--- config.mk ---
export PLATFORM = asap7
export DESIGN_NAME = icache_dm
export DESIGN_NICKNAME = d
export VERILOG_FILES = /design/src/rtl/icache_pkg.sv /design/src/rtl/icache_data_ram.sv /design/src/rtl/icache_dm.sv
export SDC_FILE = /design/constraint.sdc
export NUM_CORES = 2
export LEC_CHECK = 0
export BUFFER_PORTS_ARGS = -buffer_cell BUFx4_ASAP7_75t_R
export CORE_ASPECT_RATIO = 0.5
export CORE_MARGIN = 3
export CORE_UTILIZATION = 27
export CORNER = BC
export DETAILED_ROUTE_END_ITERATION = 8
export PLACE_DENSITY_LB_ADDON = 0.08
export SETUP_SLACK_MARGIN = 5.0
export SYNTH_ARGS = -nofsm -noshare
export SYNTH_HDL_FRONTEND = slang
export SYNTH_SLANG_ARGS = --single-unit
--- constraint.sdc ---
# times in ps, capacitances in fF
create_clock -name i_clk -period 580 [get_ports i_clk]
set_clock_uncertainty 15 [all_clocks]
set_input_delay 116 -clock i_clk [delete_from_list [all_inputs] [get_ports i_clk]]
set_output_delay 116 -clock i_clk [all_outputs]
set_load 5 [all_outputs]
--- src/rtl/icache_pkg.sv ---
// Shared types, width helpers and constants for the direct-mapped instruction cache.
package icache_pkg;

    typedef enum logic [1:0] {
        IDLE   = 2'd0,
        REFILL = 2'd1,
        FILLED = 2'd2
    } state_t;

    localparam logic [31:0] NOP = 32'h0000_0000;

    // Word-offset bits within a line.
    function automatic int unsigned offset_w(input int unsigned words);
        return $clog2(words);
    endfunction

    // Line-index bits.
    function automatic int unsigned index_w(input int unsigned lines);
        return $clog2(lines);
    endfunction

    // Tag bits: everything above index, offset and the byte lane.
    function automatic int unsigned tag_w(input int unsigned lines, input int unsigned words);
        return 32 - $clog2(lines) - $clog2(words) - 2;
    endfunction

endpackage

--- src/rtl/icache_data_ram.sv ---
// Instruction data store: one synchronous write port, one combinational read port.
module icache_data_ram
    import icache_pkg::*;
#(
    parameter int unsigned LINES = 16,
    parameter int unsigned WORDS = 4,
    localparam int unsigned INDEX_W  = index_w(LINES),
    localparam int unsigned OFFSET_W = offset_w(WORDS)
) (
    input  logic                clk,
    input  logic                we,
    input  logic [INDEX_W-1:0]  widx,
    input  logic [OFFSET_W-1:0] woff,
    input  logic [31:0]         wdata,
    input  logic [INDEX_W-1:0]  ridx,
    input  logic [OFFSET_W-1:0] roff,
    output logic [31:0]         rdata
);

    logic [31:0] mem [LINES][WORDS];

    // Refill writes; contents are never reset, validity is tracked in the tag store.
    always_ff @(posedge clk) begin
        if (we) begin
            mem[widx][woff] <= wdata;
        end
    end

    // Lookup read straight from the current PC.
    always_comb begin
        rdata = mem[ridx][roff];
    end

endmodule

--- src/rtl/icache_dm.sv ---
// Direct-mapped read-only instruction cache with word-serial line refill.
module icache_dm
    import icache_pkg::*;
#(
    parameter int unsigned LINES = 16,
    parameter int unsigned WORDS = 4
) (
    input  logic        i_clk,
    input  logic        i_nrst,
    input  logic [31:0] i_addr_pc,
    input  logic        i_con_flush,
    output logic [31:0] o_data_instr,
    output logic        o_con_stall,
    output logic        o_mem_req,
    output logic [31:0] o_mem_addr,
    input  logic        i_mem_ack,
    input  logic [31:0] i_mem_rdata
);

    localparam int unsigned OFFSET_W = offset_w(WORDS);
    localparam int unsigned INDEX_W  = index_w(LINES);
    localparam int unsigned TAG_W    = tag_w(LINES, WORDS);

    state_t              state_q;
    state_t              state_d;
    logic [LINES-1:0]    valid_q;
    logic [TAG_W-1:0]    tag_q [LINES];
    logic [INDEX_W-1:0]  line_idx_q;
    logic [TAG_W-1:0]    line_tag_q;
    logic [OFFSET_W-1:0] cnt_q;
    logic                flush_pend_q;
    logic                mem_req_q;
    logic [31:0]         mem_addr_q;

    logic [OFFSET_W-1:0] pc_off;
    logic [INDEX_W-1:0]  pc_idx;
    logic [TAG_W-1:0]    pc_tag;
    logic                unused_pc_bits;
    logic                hit;
    logic                miss;
    logic                word_ack;
    logic                last_ack;
    logic                ram_we;
    logic [31:0]         ram_rdata;

    // PC field split and lookup/handshake qualifiers.
    always_comb begin
        pc_off         = i_addr_pc[OFFSET_W+1:2];
        pc_idx         = i_addr_pc[OFFSET_W+2 +: INDEX_W];
        pc_tag         = i_addr_pc[31 -: TAG_W];
        unused_pc_bits = ^i_addr_pc[1:0];
        hit            = (state_q == IDLE) && valid_q[pc_idx] && (tag_q[pc_idx] == pc_tag);
        miss           = (state_q == IDLE) && !hit;
        word_ack       = (state_q == REFILL) && mem_req_q && i_mem_ack;
        last_ack       = word_ack && (cnt_q == OFFSET_W'(WORDS - 1));
    end

    // FSM state register.
    always_ff @(posedge i_clk or negedge i_nrst) begin
        if (!i_nrst) begin
            state_q <= IDLE;
        end else begin
            state_q <= state_d;
        end
    end

    // FSM next state.
    always_comb begin
        state_d = state_q;
        case (state_q)
            IDLE:    if (miss) state_d = REFILL;
            REFILL:  if (last_ack) state_d = FILLED;
            FILLED:  state_d = IDLE;
            default: state_d = IDLE;
        endcase
    end

    // FSM outputs: hit data or NOP with stall, and refill write strobe.
    always_comb begin
        o_con_stall  = 1'b1;
        o_data_instr = NOP;
        ram_we       = word_ack;
        if (hit) begin
            o_con_stall  = 1'b0;
            o_data_instr = ram_rdata;
        end
    end

    // Refill request, address walk and word counter.
    always_ff @(posedge i_clk or negedge i_nrst) begin
        if (!i_nrst) begin
            mem_req_q  <= 1'b0;
            mem_addr_q <= 32'h0;
            cnt_q      <= '0;
            line_idx_q <= '0;
            line_tag_q <= '0;
        end else if (miss) begin
            mem_req_q  <= 1'b1;
            mem_addr_q <= {pc_tag, pc_idx, (OFFSET_W + 2)'(0)};
            cnt_q      <= '0;
            line_idx_q <= pc_idx;
            line_tag_q <= pc_tag;
        end else if (word_ack) begin
            cnt_q      <= cnt_q + OFFSET_W'(1);
            mem_addr_q <= mem_addr_q + 32'd4;
            if (last_ack) begin
                mem_req_q <= 1'b0;
            end
        end
    end

    // Valid bits and the flush-during-refill marker.
    always_ff @(posedge i_clk or negedge i_nrst) begin
        if (!i_nrst) begin
            valid_q      <= '0;
            flush_pend_q <= 1'b0;
        end else begin
            if (i_con_flush) begin
                valid_q <= '0;
            end else if (last_ack && !flush_pend_q) begin
                valid_q[line_idx_q] <= 1'b1;
            end

            if (state_q == FILLED) begin
                flush_pend_q <= 1'b0;
            end else if (i_con_flush && state_q == REFILL) begin
                flush_pend_q <= 1'b1;
            end
        end
    end

    // Tag write on completion of a line; tags need no reset.
    always_ff @(posedge i_clk) begin
        if (last_ack) begin
            tag_q[line_idx_q] <= line_tag_q;
        end
    end

    assign o_mem_req  = mem_req_q;
    assign o_mem_addr = mem_addr_q;

    icache_data_ram #(
        .LINES (LINES),
        .WORDS (WORDS)
    ) u_data_ram (
        .clk   (i_clk),
        .we    (ram_we),
        .widx  (line_idx_q),
        .woff  (cnt_q),
        .wdata (i_mem_rdata),
        .ridx  (pc_idx),
        .roff  (pc_off),
        .rdata (ram_rdata)
    );

endmodule

--- asap7_excerpts/config.mk ---
# From asap7/config.mk (excerpt)
# The design's config.mk overrides what is set with ?=.
export DONT_USE_CELLS          = *x1p*_ASAP7* *xp*_ASAP7*
export DONT_USE_CELLS          += SDF* ICG*
export MIN_ROUTING_LAYER       ?= M2
export MIN_CLK_ROUTING_LAYER   ?= M4
export MAX_ROUTING_LAYER       ?= M7
--- asap7_excerpts/tech.lef ---
# From asap7/lef/asap7_tech_1x_201209.lef (excerpt)
LAYER M1
  TYPE ROUTING ;
  DIRECTION VERTICAL ;
  PITCH 0.036 ;
  WIDTH 0.018 ;
END M1
LAYER M2
  TYPE ROUTING ;
  DIRECTION HORIZONTAL ;
  WIDTH 0.018 ;
  PITCH 0.045 0.036 ;
END M2
LAYER M3
  TYPE ROUTING ;
  DIRECTION VERTICAL ;
  PITCH 0.036 ;
  WIDTH 0.018 ;
END M3
LAYER M4
  TYPE ROUTING ;
  DIRECTION HORIZONTAL ;
  PITCH 0.048 ;
  WIDTH 0.024 ;
END M4
LAYER M5
  TYPE ROUTING ;
  DIRECTION VERTICAL ;
  PITCH 0.048 ;
  WIDTH 0.024 ;
END M5
LAYER M6
  TYPE ROUTING ;
  DIRECTION HORIZONTAL ;
  PITCH 0.064 ;
  WIDTH 0.032 ;
END M6
LAYER M7
  TYPE ROUTING ;
  DIRECTION VERTICAL ;
  PITCH 0.064 ;
  WIDTH 0.032 ;
  TYPE ROUTING ;
  DIRECTION VERTICAL ;
END M7
# From asap7/lef/asap7sc7p5t_28_R_1x_220121a.lef (excerpt)
SITE asap7sc7p5t
  CLASS CORE ;
  SIZE 0.054 BY 0.270 ;
END asap7sc7p5t
--- asap7_excerpts/setRC.tcl ---
# From asap7/setRC.tcl (excerpt)
# kohm/um and fF/um, for estimates until the routed wires are extracted.
set_layer_rc -layer M2 -resistance 4.62311E-02 -capacitance 1.84542E-01
set_layer_rc -layer M3 -resistance 3.63251E-02 -capacitance 1.53955E-01
set_layer_rc -layer M4 -resistance 2.03083E-02 -capacitance 1.89434E-01
set_layer_rc -layer M5 -resistance 1.93005E-02 -capacitance 1.71593E-01
set_layer_rc -layer M6 -resistance 1.18619E-02 -capacitance 1.76146E-01
set_layer_rc -layer M7 -resistance 1.25311E-02 -capacitance 1.47030E-01
set_wire_rc -signal -resistance 3.23151E-02 -capacitance 1.73323E-01
set_wire_rc -clock -resistance 5.13971E-02 -capacitance 1.44549E-01
--- asap7_excerpts/cells.lib ---
/* An excerpt, not the whole library; the values are those that the flow read. It holds, for a
   selection of cell families, the type with the most instances after synthesis. It also covers part
   of the worst setup path after layout. Some of that path's arcs have their delay table, in full.
   Of an arc's conditions, only those that set its delay on the path are kept. The other tables are
   samples, cut to their first index points. All files have the units and conditions of the first.
   Other cells, attributes and tables are omitted. */
/* asap7/lib/NLDM/asap7sc7p5t_AO_RVT_FF_nldm_211120.lib.gz */
library (asap7sc7p5t_AO_RVT_FF_nldm_211120) {
  delay_model : table_lookup;
  capacitive_load_unit (1,ff);
  leakage_power_unit : "1pW";
  time_unit : "1ps";
  voltage_unit : "1V";
  input_threshold_pct_fall : 50;
  input_threshold_pct_rise : 50;
  nom_temperature : 0;
  nom_voltage : 0.77;
  output_threshold_pct_fall : 50;
  output_threshold_pct_rise : 50;
  slew_lower_threshold_pct_fall : 10;
  slew_lower_threshold_pct_rise : 10;
  slew_upper_threshold_pct_fall : 90;
  slew_upper_threshold_pct_rise : 90;
  operating_conditions (PVT_0P77V_0C) {
    process : 1;
    temperature : 0;
    voltage : 0.77;
  }
  lu_table_template (delay_template_7x7_x1) {
    variable_1 : input_net_transition;
    variable_2 : total_output_net_capacitance;
  }
  cell (AO21x1_ASAP7_75t_R) {
    area : 0.08748;
    leakage_power () {
      value : 82.0151;
    }
    pin (Y) {
      direction : output;
      function : "(A1 * A2) + (B)";
    }
    pin (A1) {
      direction : input;
      capacitance : 0.620008;
    }
    pin (A2) {
      direction : input;
      capacitance : 0.634173;
    }
    pin (B) {
      direction : input;
      capacitance : 0.634463;
    }
  }
  cell (AO32x1_ASAP7_75t_R) {
    area : 0.11664;
    pin (Y) {
      direction : output;
      function : "(A1 * A2 * A3) + (B1 * B2)";
      timing () {
        related_pin : "A3";
        timing_sense : positive_unate;
        timing_type : combinational;
        when : "(A1 * A2 * B1 * !B2)";
        cell_fall (delay_template_7x7_x1) {
          index_1 ("5, 10, 20, 40, 80, 160, 320");
          index_2 ("0.72, 1.44, 2.88, 5.76, 11.52, 23.04, 46.08");
          values ( \
            "21.8081, 24.2785, 28.3827, 35.6179, 49.2174, 75.9491, 129.232", \
            "22.9858, 25.4616, 29.5861, 36.8245, 50.4345, 77.1681, 130.447", \
            "25.3954, 27.8719, 31.988, 39.2396, 52.8307, 79.5636, 132.841", \
            "29.5732, 32.0633, 36.2529, 43.5279, 57.1283, 83.8606, 137.139", \
            "36.1742, 38.8419, 43.1367, 50.5212, 64.1755, 90.9716, 144.233", \
            "46.1732, 49.0263, 53.5433, 61.1223, 74.923, 101.74, 155.126", \
            "62.4697, 65.6194, 70.5997, 78.5786, 92.414, 119.303, 172.698" \
          );
        }
      }
    }
    pin (A1) {
      direction : input;
      capacitance : 0.555933;
    }
    pin (A2) {
      direction : input;
      capacitance : 0.469737;
    }
    pin (A3) {
      direction : input;
      capacitance : 0.517448;
    }
    pin (B1) {
      direction : input;
      capacitance : 0.485909;
    }
    pin (B2) {
      direction : input;
      capacitance : 0.443089;
    }
  }
}
/* asap7/lib/NLDM/asap7sc7p5t_INVBUF_RVT_FF_nldm_220122.lib.gz */
library (asap7sc7p5t_INVBUF_RVT_FF_nldm_211120) {
  lu_table_template (delay_template_7x7_x1) {
    variable_1 : input_net_transition;
    variable_2 : total_output_net_capacitance;
  }
  cell (BUFx2_ASAP7_75t_R) {
    area : 0.0729;
    leakage_power () {
      value : 86.9786;
    }
    pin (Y) {
      direction : output;
      function : "A";
    }
    pin (A) {
      direction : input;
      capacitance : 0.577042;
    }
  }
  cell (BUFx3_ASAP7_75t_R) {
    area : 0.08748;
    pin (Y) {
      direction : output;
      function : "A";
      timing () {
        related_pin : "A";
        timing_sense : positive_unate;
        timing_type : combinational;
        cell_fall (delay_template_7x7_x1) {
          index_1 ("5, 10, 20, 40, 80, 160, 320");
          index_2 ("1.44, 2.88, 5.76, 11.52, 23.04, 46.08, 92.16");
          values ( \
            "12.1753, 13.7857, 16.5021, 21.2998, 30.376, 48.2728, 83.9723", \
            "13.7892, 15.4008, 18.1104, 22.91, 31.9999, 49.9048, 85.5989", \
            "16.8735, 18.4813, 21.196, 26.0084, 35.091, 52.977, 88.6855", \
            "21.4569, 23.1935, 26.0286, 30.9357, 40.0614, 57.9568, 93.6266", \
            "27.9178, 29.7985, 32.795, 37.8172, 47.0131, 64.9496, 100.498", \
            "36.7644, 38.8452, 42.1467, 47.4446, 56.6964, 74.5096, 110.114", \
            "49.6091, 51.953, 55.6697, 61.3955, 71.0156, 88.8578, 124.479" \
          );
        }
      }
    }
    pin (A) {
      direction : input;
      capacitance : 0.693513;
    }
  }
}
/* asap7/lib/NLDM/asap7sc7p5t_OA_RVT_FF_nldm_211120.lib.gz */
library (asap7sc7p5t_OA_RVT_FF_nldm_211120) {
  lu_table_template (delay_template_7x7_x1) {
    variable_1 : input_net_transition;
    variable_2 : total_output_net_capacitance;
  }
  cell (OA211x2_ASAP7_75t_R) {
    area : 0.11664;
    pin (Y) {
      direction : output;
      function : "(A1 * B * C) + (A2 * B * C)";
      timing () {
        related_pin : "C";
        timing_sense : positive_unate;
        timing_type : combinational;
        when : "(A1 * !A2 * B)";
        cell_rise (delay_template_7x7_x1) {
          index_1 ("5, 10, 20, 40, 80, 160, 320");
          index_2 ("1.44, 2.88, 5.76, 11.52, 23.04, 46.08, 92.16");
          values ( \
            "20.1835, 23.0649, 27.8431, 36.1717, 51.6975, 82.0928, 142.643", \
            "20.9652, 23.8461, 28.6242, 36.9499, 52.4882, 82.8829, 143.434", \
            "22.3236, 25.1895, 29.9572, 38.2883, 53.8233, 84.2175, 144.767", \
            "24.4322, 27.3578, 32.189, 40.579, 56.1296, 86.5249, 147.072", \
            "27.3216, 30.3027, 35.2311, 43.6809, 59.3364, 89.784, 150.368", \
            "30.6664, 33.7956, 38.8973, 47.5049, 63.2031, 93.6622, 154.339", \
            "32.2496, 35.7184, 41.1162, 50.001, 65.8788, 96.4261, 157.123" \
          );
        }
      }
    }
    pin (A1) {
      direction : input;
      capacitance : 0.541166;
    }
    pin (A2) {
      direction : input;
      capacitance : 0.570419;
    }
    pin (B) {
      direction : input;
      capacitance : 0.437017;
    }
    pin (C) {
      direction : input;
      capacitance : 0.447261;
    }
  }
}
/* asap7/lib/NLDM/asap7sc7p5t_SIMPLE_RVT_FF_nldm_211120.lib.gz */
library (asap7sc7p5t_SIMPLE_RVT_FF_nldm_250407) {
  cell (AND2x2_ASAP7_75t_R) {
    area : 0.08748;
    cell_leakage_power : 91.3895;
    leakage_power () {
      value : 91.3895;
    }
    pin (Y) {
      direction : output;
      function : "(A * B)";
    }
    pin (A) {
      direction : input;
      capacitance : 0.565527;
    }
    pin (B) {
      direction : input;
      capacitance : 0.577011;
    }
  }
  cell (NOR2x1_ASAP7_75t_R) {
    area : 0.08748;
    cell_leakage_power : 45.8729;
    leakage_power () {
      value : 45.8729;
    }
    pin (Y) {
      direction : output;
      function : "(!A * !B)";
    }
    pin (A) {
      direction : input;
      capacitance : 1.08944;
    }
    pin (B) {
      direction : input;
      capacitance : 1.10419;
    }
  }
}
/* asap7/lib/NLDM/asap7sc7p5t_SEQ_RVT_FF_nldm_220123.lib */
library (asap7sc7p5t_SEQ_RVT_FF_nldm_220123) {
  power_lut_template (passive_power_template_7x1) {
    variable_1 : input_transition_time;
  }
  cell (DFFHQNx1_ASAP7_75t_R) {
    area : 0.2916;
    leakage_power () {
      value : 150.698;
    }
    pin (QN) {
      direction : output;
      function : "IQN";
    }
    pin (CLK) {
      direction : input;
      capacitance : 0.52201;
      internal_power () {
        when : "(!D * !QN)";
        fall_power (passive_power_template_7x1) {
          index_1 ("5, 10, 20");
          values ( \
            "0.729938, 0.724046, 0.718802" \
          );
        }
      }
    }
    pin (D) {
      direction : input;
      capacitance : 0.62135;
    }
    ff (IQN,IQNN) {
      clocked_on : "CLK";
      next_state : "!D";
    }
  }
}
=== Use of the excerpt's cells after synthesis ===
{| class="wikitable"
|+ Instances and area
! cell !! number !! area of all instances (um^2)
|-
| AO21x1 || 3330 || 291.308
|-
| DFFHQNx1 || 2432 || 709.171
|-
| NOR2x1 || 1937 || 169.449
|-
| BUFx2 || 1367 || 99.654
|-
| AND2x2 || 842 || 73.658
|-
| OA211x2 || 602 || 70.217
|-
| BUFx3 || 24 || 2.100
|-
| AO32x1 || 18 || 2.100
|-
| types not in the excerpt (35) || 3212 || 308.134
|-
| all cells || 13764 || 1725.791
|}

=== Cell delays on the worst setup path of the routed design ===
Loads are pin plus wire capacitance. Wire resistance can move a delay away from a plain table lookup.

* Path kind: input-to-output
* Arrival at the input port: 116.0 ps

{| class="wikitable"
|+ Arc by arc
! cell !! timing arc !! edges !! input wire delay (ps) !! input transition (ps) !! output load (fF) !! arc delay (ps) !! output arrival (ps)
|-
| BUFx12 || A -> Y || rise -> rise || 0.1 || 0.4 || 16.40 || 14.9 || 131.0
|-
| INVx6 || A -> Y || rise -> fall || 13.3 || 44.2 || 1.75 || 7.4 || 151.7
|-
| BUFx4f || A -> Y || fall -> fall || 0.1 || 9.6 || 22.47 || 24.6 || 176.4
|-
| BUFx3 || A -> Y || fall -> fall || 3.4 || 36.1 || 7.37 || 25.6 || 205.4
|-
| OA211x2 || C -> Y || fall -> fall || 2.3 || 18.8 || 0.67 || 30.0 || 237.7
|-
| OR3x1 || B -> Y || fall -> fall || 0.0 || 9.2 || 0.56 || 19.5 || 257.3
|-
| AO32x1 || A3 -> Y || fall -> fall || 0.0 || 8.4 || 4.45 || 32.3 || 289.6
|-
| AND2x2 || B -> Y || fall -> fall || 2.0 || 28.9 || 1.55 || 21.0 || 312.6
|-
| OR3x1 || C -> Y || fall -> fall || 0.2 || 8.1 || 0.77 || 20.5 || 333.3
|-
| OR4x1 || D -> Y || fall -> fall || 0.1 || 8.9 || 1.67 || 29.6 || 363.0
|-
| NOR3x1 || B -> Y || fall -> rise || 0.2 || 15.1 || 1.59 || 12.8 || 376.0
|-
| BUFx6f || A -> Y || rise -> rise || 0.2 || 16.9 || 11.29 || 15.1 || 391.2
|-
| BUFx4f || A -> Y || rise -> rise || 12.4 || 41.2 || 2.96 || 20.1 || 423.8
|-
| BUFx12f || A -> Y || rise -> rise || 0.4 || 8.9 || 9.19 || 12.3 || 436.5
|-
| BUFx6f || A -> Y || rise -> rise || 6.1 || 21.4 || 5.31 || 16.3 || 458.9
|-
| OA211x2 || C -> Y || rise -> rise || 2.5 || 12.1 || 2.63 || 23.3 || 484.7
|-
| BUFx6f || A -> Y || rise -> rise || 0.8 || 14.8 || 5.74 || 14.9 || 500.3
|}

* Data arrival time: 502.1 ps
* Data required time: 449.0 ps
* Slack: -53.1 ps

==> run metrics <==
outcome=finished with violations; violated checks=negative setup slack; total gr overflow=0; Core Region=0.00635 mm2; global-route wire length before repair=79600 um; fmax=1.58 GHz; cell area after synthesis=0.00173 mm2; Area growth, synth to finish=6.44%; I/O Pins=134; Final #Nets=13655; layout cell share with drive strength beyond 1=22.3%; largest net degree at the start of global routing=69; crit-path most repeated cell=BUFx6f; endpoints failing hold=0; M3 routed WL=27000 um; Crit Path Class=input pin to output port; CP delay by family, top=buffers and inverters; slowest CP cell=AO32x1; Worst Path Arrival=between 500 and 600 ps; Max IR drop VDD=4.05 mV; IO Port Bufs=129; DR WL M4=3620 um; flops & latches, synth=about 2500; RePlAce Congestion=~0.56; clock latency on the worst-skew pair=119 ps; post-synth top area cell=DFFHQNx1; period utilization=109%; vias in the first global route=105370; DRC=0; RSZ-0062 raised after global routing=true; violation count after the first detailed-route iteration=2540; fin crit period=roughly 630 ps; Rel. slew slack=approximately 6.9%; Tightest Pin Transition=298 ps; clock buffer depth=4; Worst Slack Setup Final=-53.1 ps; pwr/cell area=15500 mW/mm2; CP startpoint kind=input pin; drt wl/cell=~4.1 um; Synth cell types=43; sequential area share after synthesis=42.8%; final setup fails=33; clock slew at reported path FFs=15 ps; yosys warns=1; vias per inst=approximately 8.5; total wire length=59500 um; overall power=0.0285 W; DIE WIDTH=119 um; num rows=208; Die Y=62.5 um; clock root cell=BUFx24; worst path bufs/invs=9; GRT Util Overall=9.10%; syn_area_per_cell=~0.13 um2; worst min path class=register to register; area share of the largest cell type after synthesis=between 40% and 50%; max_cap viols=0; CTS buffer count=137; vias=about 120k; 1st-pass router iterations=5; Leakage Power=around 1200 nW; slowest stage delay, CP=32 ps; Initial Utilization=27.2%; Post-Synthesis Cells=13764; HPWL after DPL=38400 um; Cell Chain, Critical Path=BUFx12, INVx6, BUFx4f, BUFx3, OA211x2, OR3x1, AO32x1, AND2x2, OR3x1, OR4x1, NOR3x1, BUFx6f, BUFx4f, BUFx12f, BUFx6f, OA211x2, BUFx6f; H-tree Lvls=4; antenna viol nets, final=0; top area cells in the synthesized netlist=DFFHQNx1 41%, AO21x1 17%, NOR2x1 9.8%; n_diodes=0; crit path max fanout=12; max-slew violations=0; Hold WS=19.9 ps; CTS tree=done; clock sinks=2512; Worst Setup End Kind=output port; critical path data required time=449 ps; total die area=0.00745 mm2; WL M2=27900 um
## cells in the mapped netlist (all sizes together)
| library cell | n |
|---|---|
| AO21 | 3330 |
| DFFHQN | 2432 |
| NOR2 | 1938 |
| BUF | 1402 |
| AND2 | 842 |
| NAND2 | 730 |
| OA211 | 602 |
| INV | 574 |
| AND3 | 559 |
| AOI21 | 345 |
| OR3 | 263 |
| OA21 | 212 |
| OAI21 | 127 |
| OR2 | 87 |
| DFFASRHQN | 80 |
| AND4 | 28 |
| OR4 | 26 |
| NOR3 | 22 |
| AO22 | 21 |
| AO33 | 19 |
| AO32 | 18 |
| OR5 | 17 |
| AOI211 | 16 |
| OAI22 | 13 |
| AO221 | 12 |
| XNOR2 | 10 |
| NAND3 | 9 |
| AOI22 | 8 |
| OA22 | 8 |
| AO211 | 5 |
| AOI221 | 2 |
| OA33 | 2 |
| AND5 | 1 |
| AO31 | 1 |
| OA31 | 1 |
| TIEHI | 1 |
| TIELO | 1 |
## layer usage
layer  up-vias  global-route usage [%]
M7           -                       0
M6           0                       0
M5           2                   0.932
M4         393                    1.87
M3        4943                    17.7
M2       73248                    23.6
M1       45536                       -
## path summary, 6_finish.rpt
check,cells past startpoint,end,slack (ps),from
min in group asynchronous,6,line_tag_q[5],51,i_nrst
min reg2reg,1,tag_q[13][10],20,line_tag_q[10]
max in group asynchronous,7,line_tag_q[10],365,i_nrst
min,1,tag_q[13][10],20,line_tag_q[10]
max,17,o_data_instr[1],-53,i_addr_pc[5]
max reg2reg,6,tag_q[5][19],159,line_idx_q[2]
## cell families after synthesis
family | count (synthesis) | synth area share, %
flops | 2512 | 42.8
buf+inv | 1976 | 7.44
simple gates | 4522 | 23.1
xor+xnor | 10 | 0.0929
compound gates | 4742 | 26.5
other cells | 2 | 0.00507
## layout by cell type, fill, tap and decap left out, types with 19 or more instances in the layout
| cell | count |
|---|---|
| NAND2x1 | 723 |
| AOI21x1 | 345 |
| OR4x1 | 26 |
| AO22x1 | 21 |
| OA211x2 | 602 |
| OR2x2 | 87 |
| AO33x2 | 19 |
| OA21x2 | 212 |
| AND2x2 | 840 |
| DFFASRHQNx1 | 80 |
| BUFx6f | 267 |
| BUFx4f | 29 |
| AND3x1 | 558 |
| OR3x1 | 263 |
| BUFx24 | 150 |
| BUFx3 | 540 |
| TIEHIx1 | 80 |
| BUFx4 | 96 |
| BUFx2 | 100 |
| NOR3x1 | 22 |
| INVx1 | 568 |
| NOR2x1 | 1937 |
| OAI21x1 | 127 |
| BUFx12 | 22 |
| AND4x1 | 25 |
| DFFHQNx1 | 2432 |
| AO21x1 | 3329 |
## per-stage QoR
stage               setup slack [ps]  util (%)  cells  TNS (ps)  instance area, um2
finish                         -53.1      28.9  14524     -1569                1840
global route                   -62.5      28.9  14524     -1900                1840
CTS                            -73.2      28.9  14493     -2257                1830
detailed placement             -46.5      27.5  14173     -1283                1750
global placement               -47.1      27.5  14170     -1323                1750
floorplan                       28.1         -  13844         0                1730
## what timing repair did
action / in CTS / in global routing
gates cloned: 1 / 4
setup buffers: 9 / 27
hold buffers: 70 / 0
resized for setup: 69 / 38
hold endpoints to repair: 130 / 0
pin swaps: 8 / 5
endpoints found under the setup margin: 33 / 33
## flip-flops by register name (all words and copies together), names as in the netlist, 2 cells and up
signal,cells
line_idx_q,4
o_mem_addr,30
u_data_ram.mem,2048
state_q,2
cnt_q,2
valid_q,16
line_tag_q,24
tag_q,384
## area by class of cell
class,count,area [um2]
flip-flops and latches,2512,739
clock inverters,17,1.81
clock buffers,223,75.1
tie cells,82,3.59
repair buffers,1006,109
inverters,574,25.5
multi-input cells,9274,858
fillers,28674,4510
well taps,836,24.4
## power breakdown
group	total [W]	switching, W	internal, W
logic	0.00848	0.00358	0.00490
clock network	0.00639	0.00254	0.00385
registers	0.0136	0.00205	0.0115
Note: power is estimated with default switching activity, not from simulation.
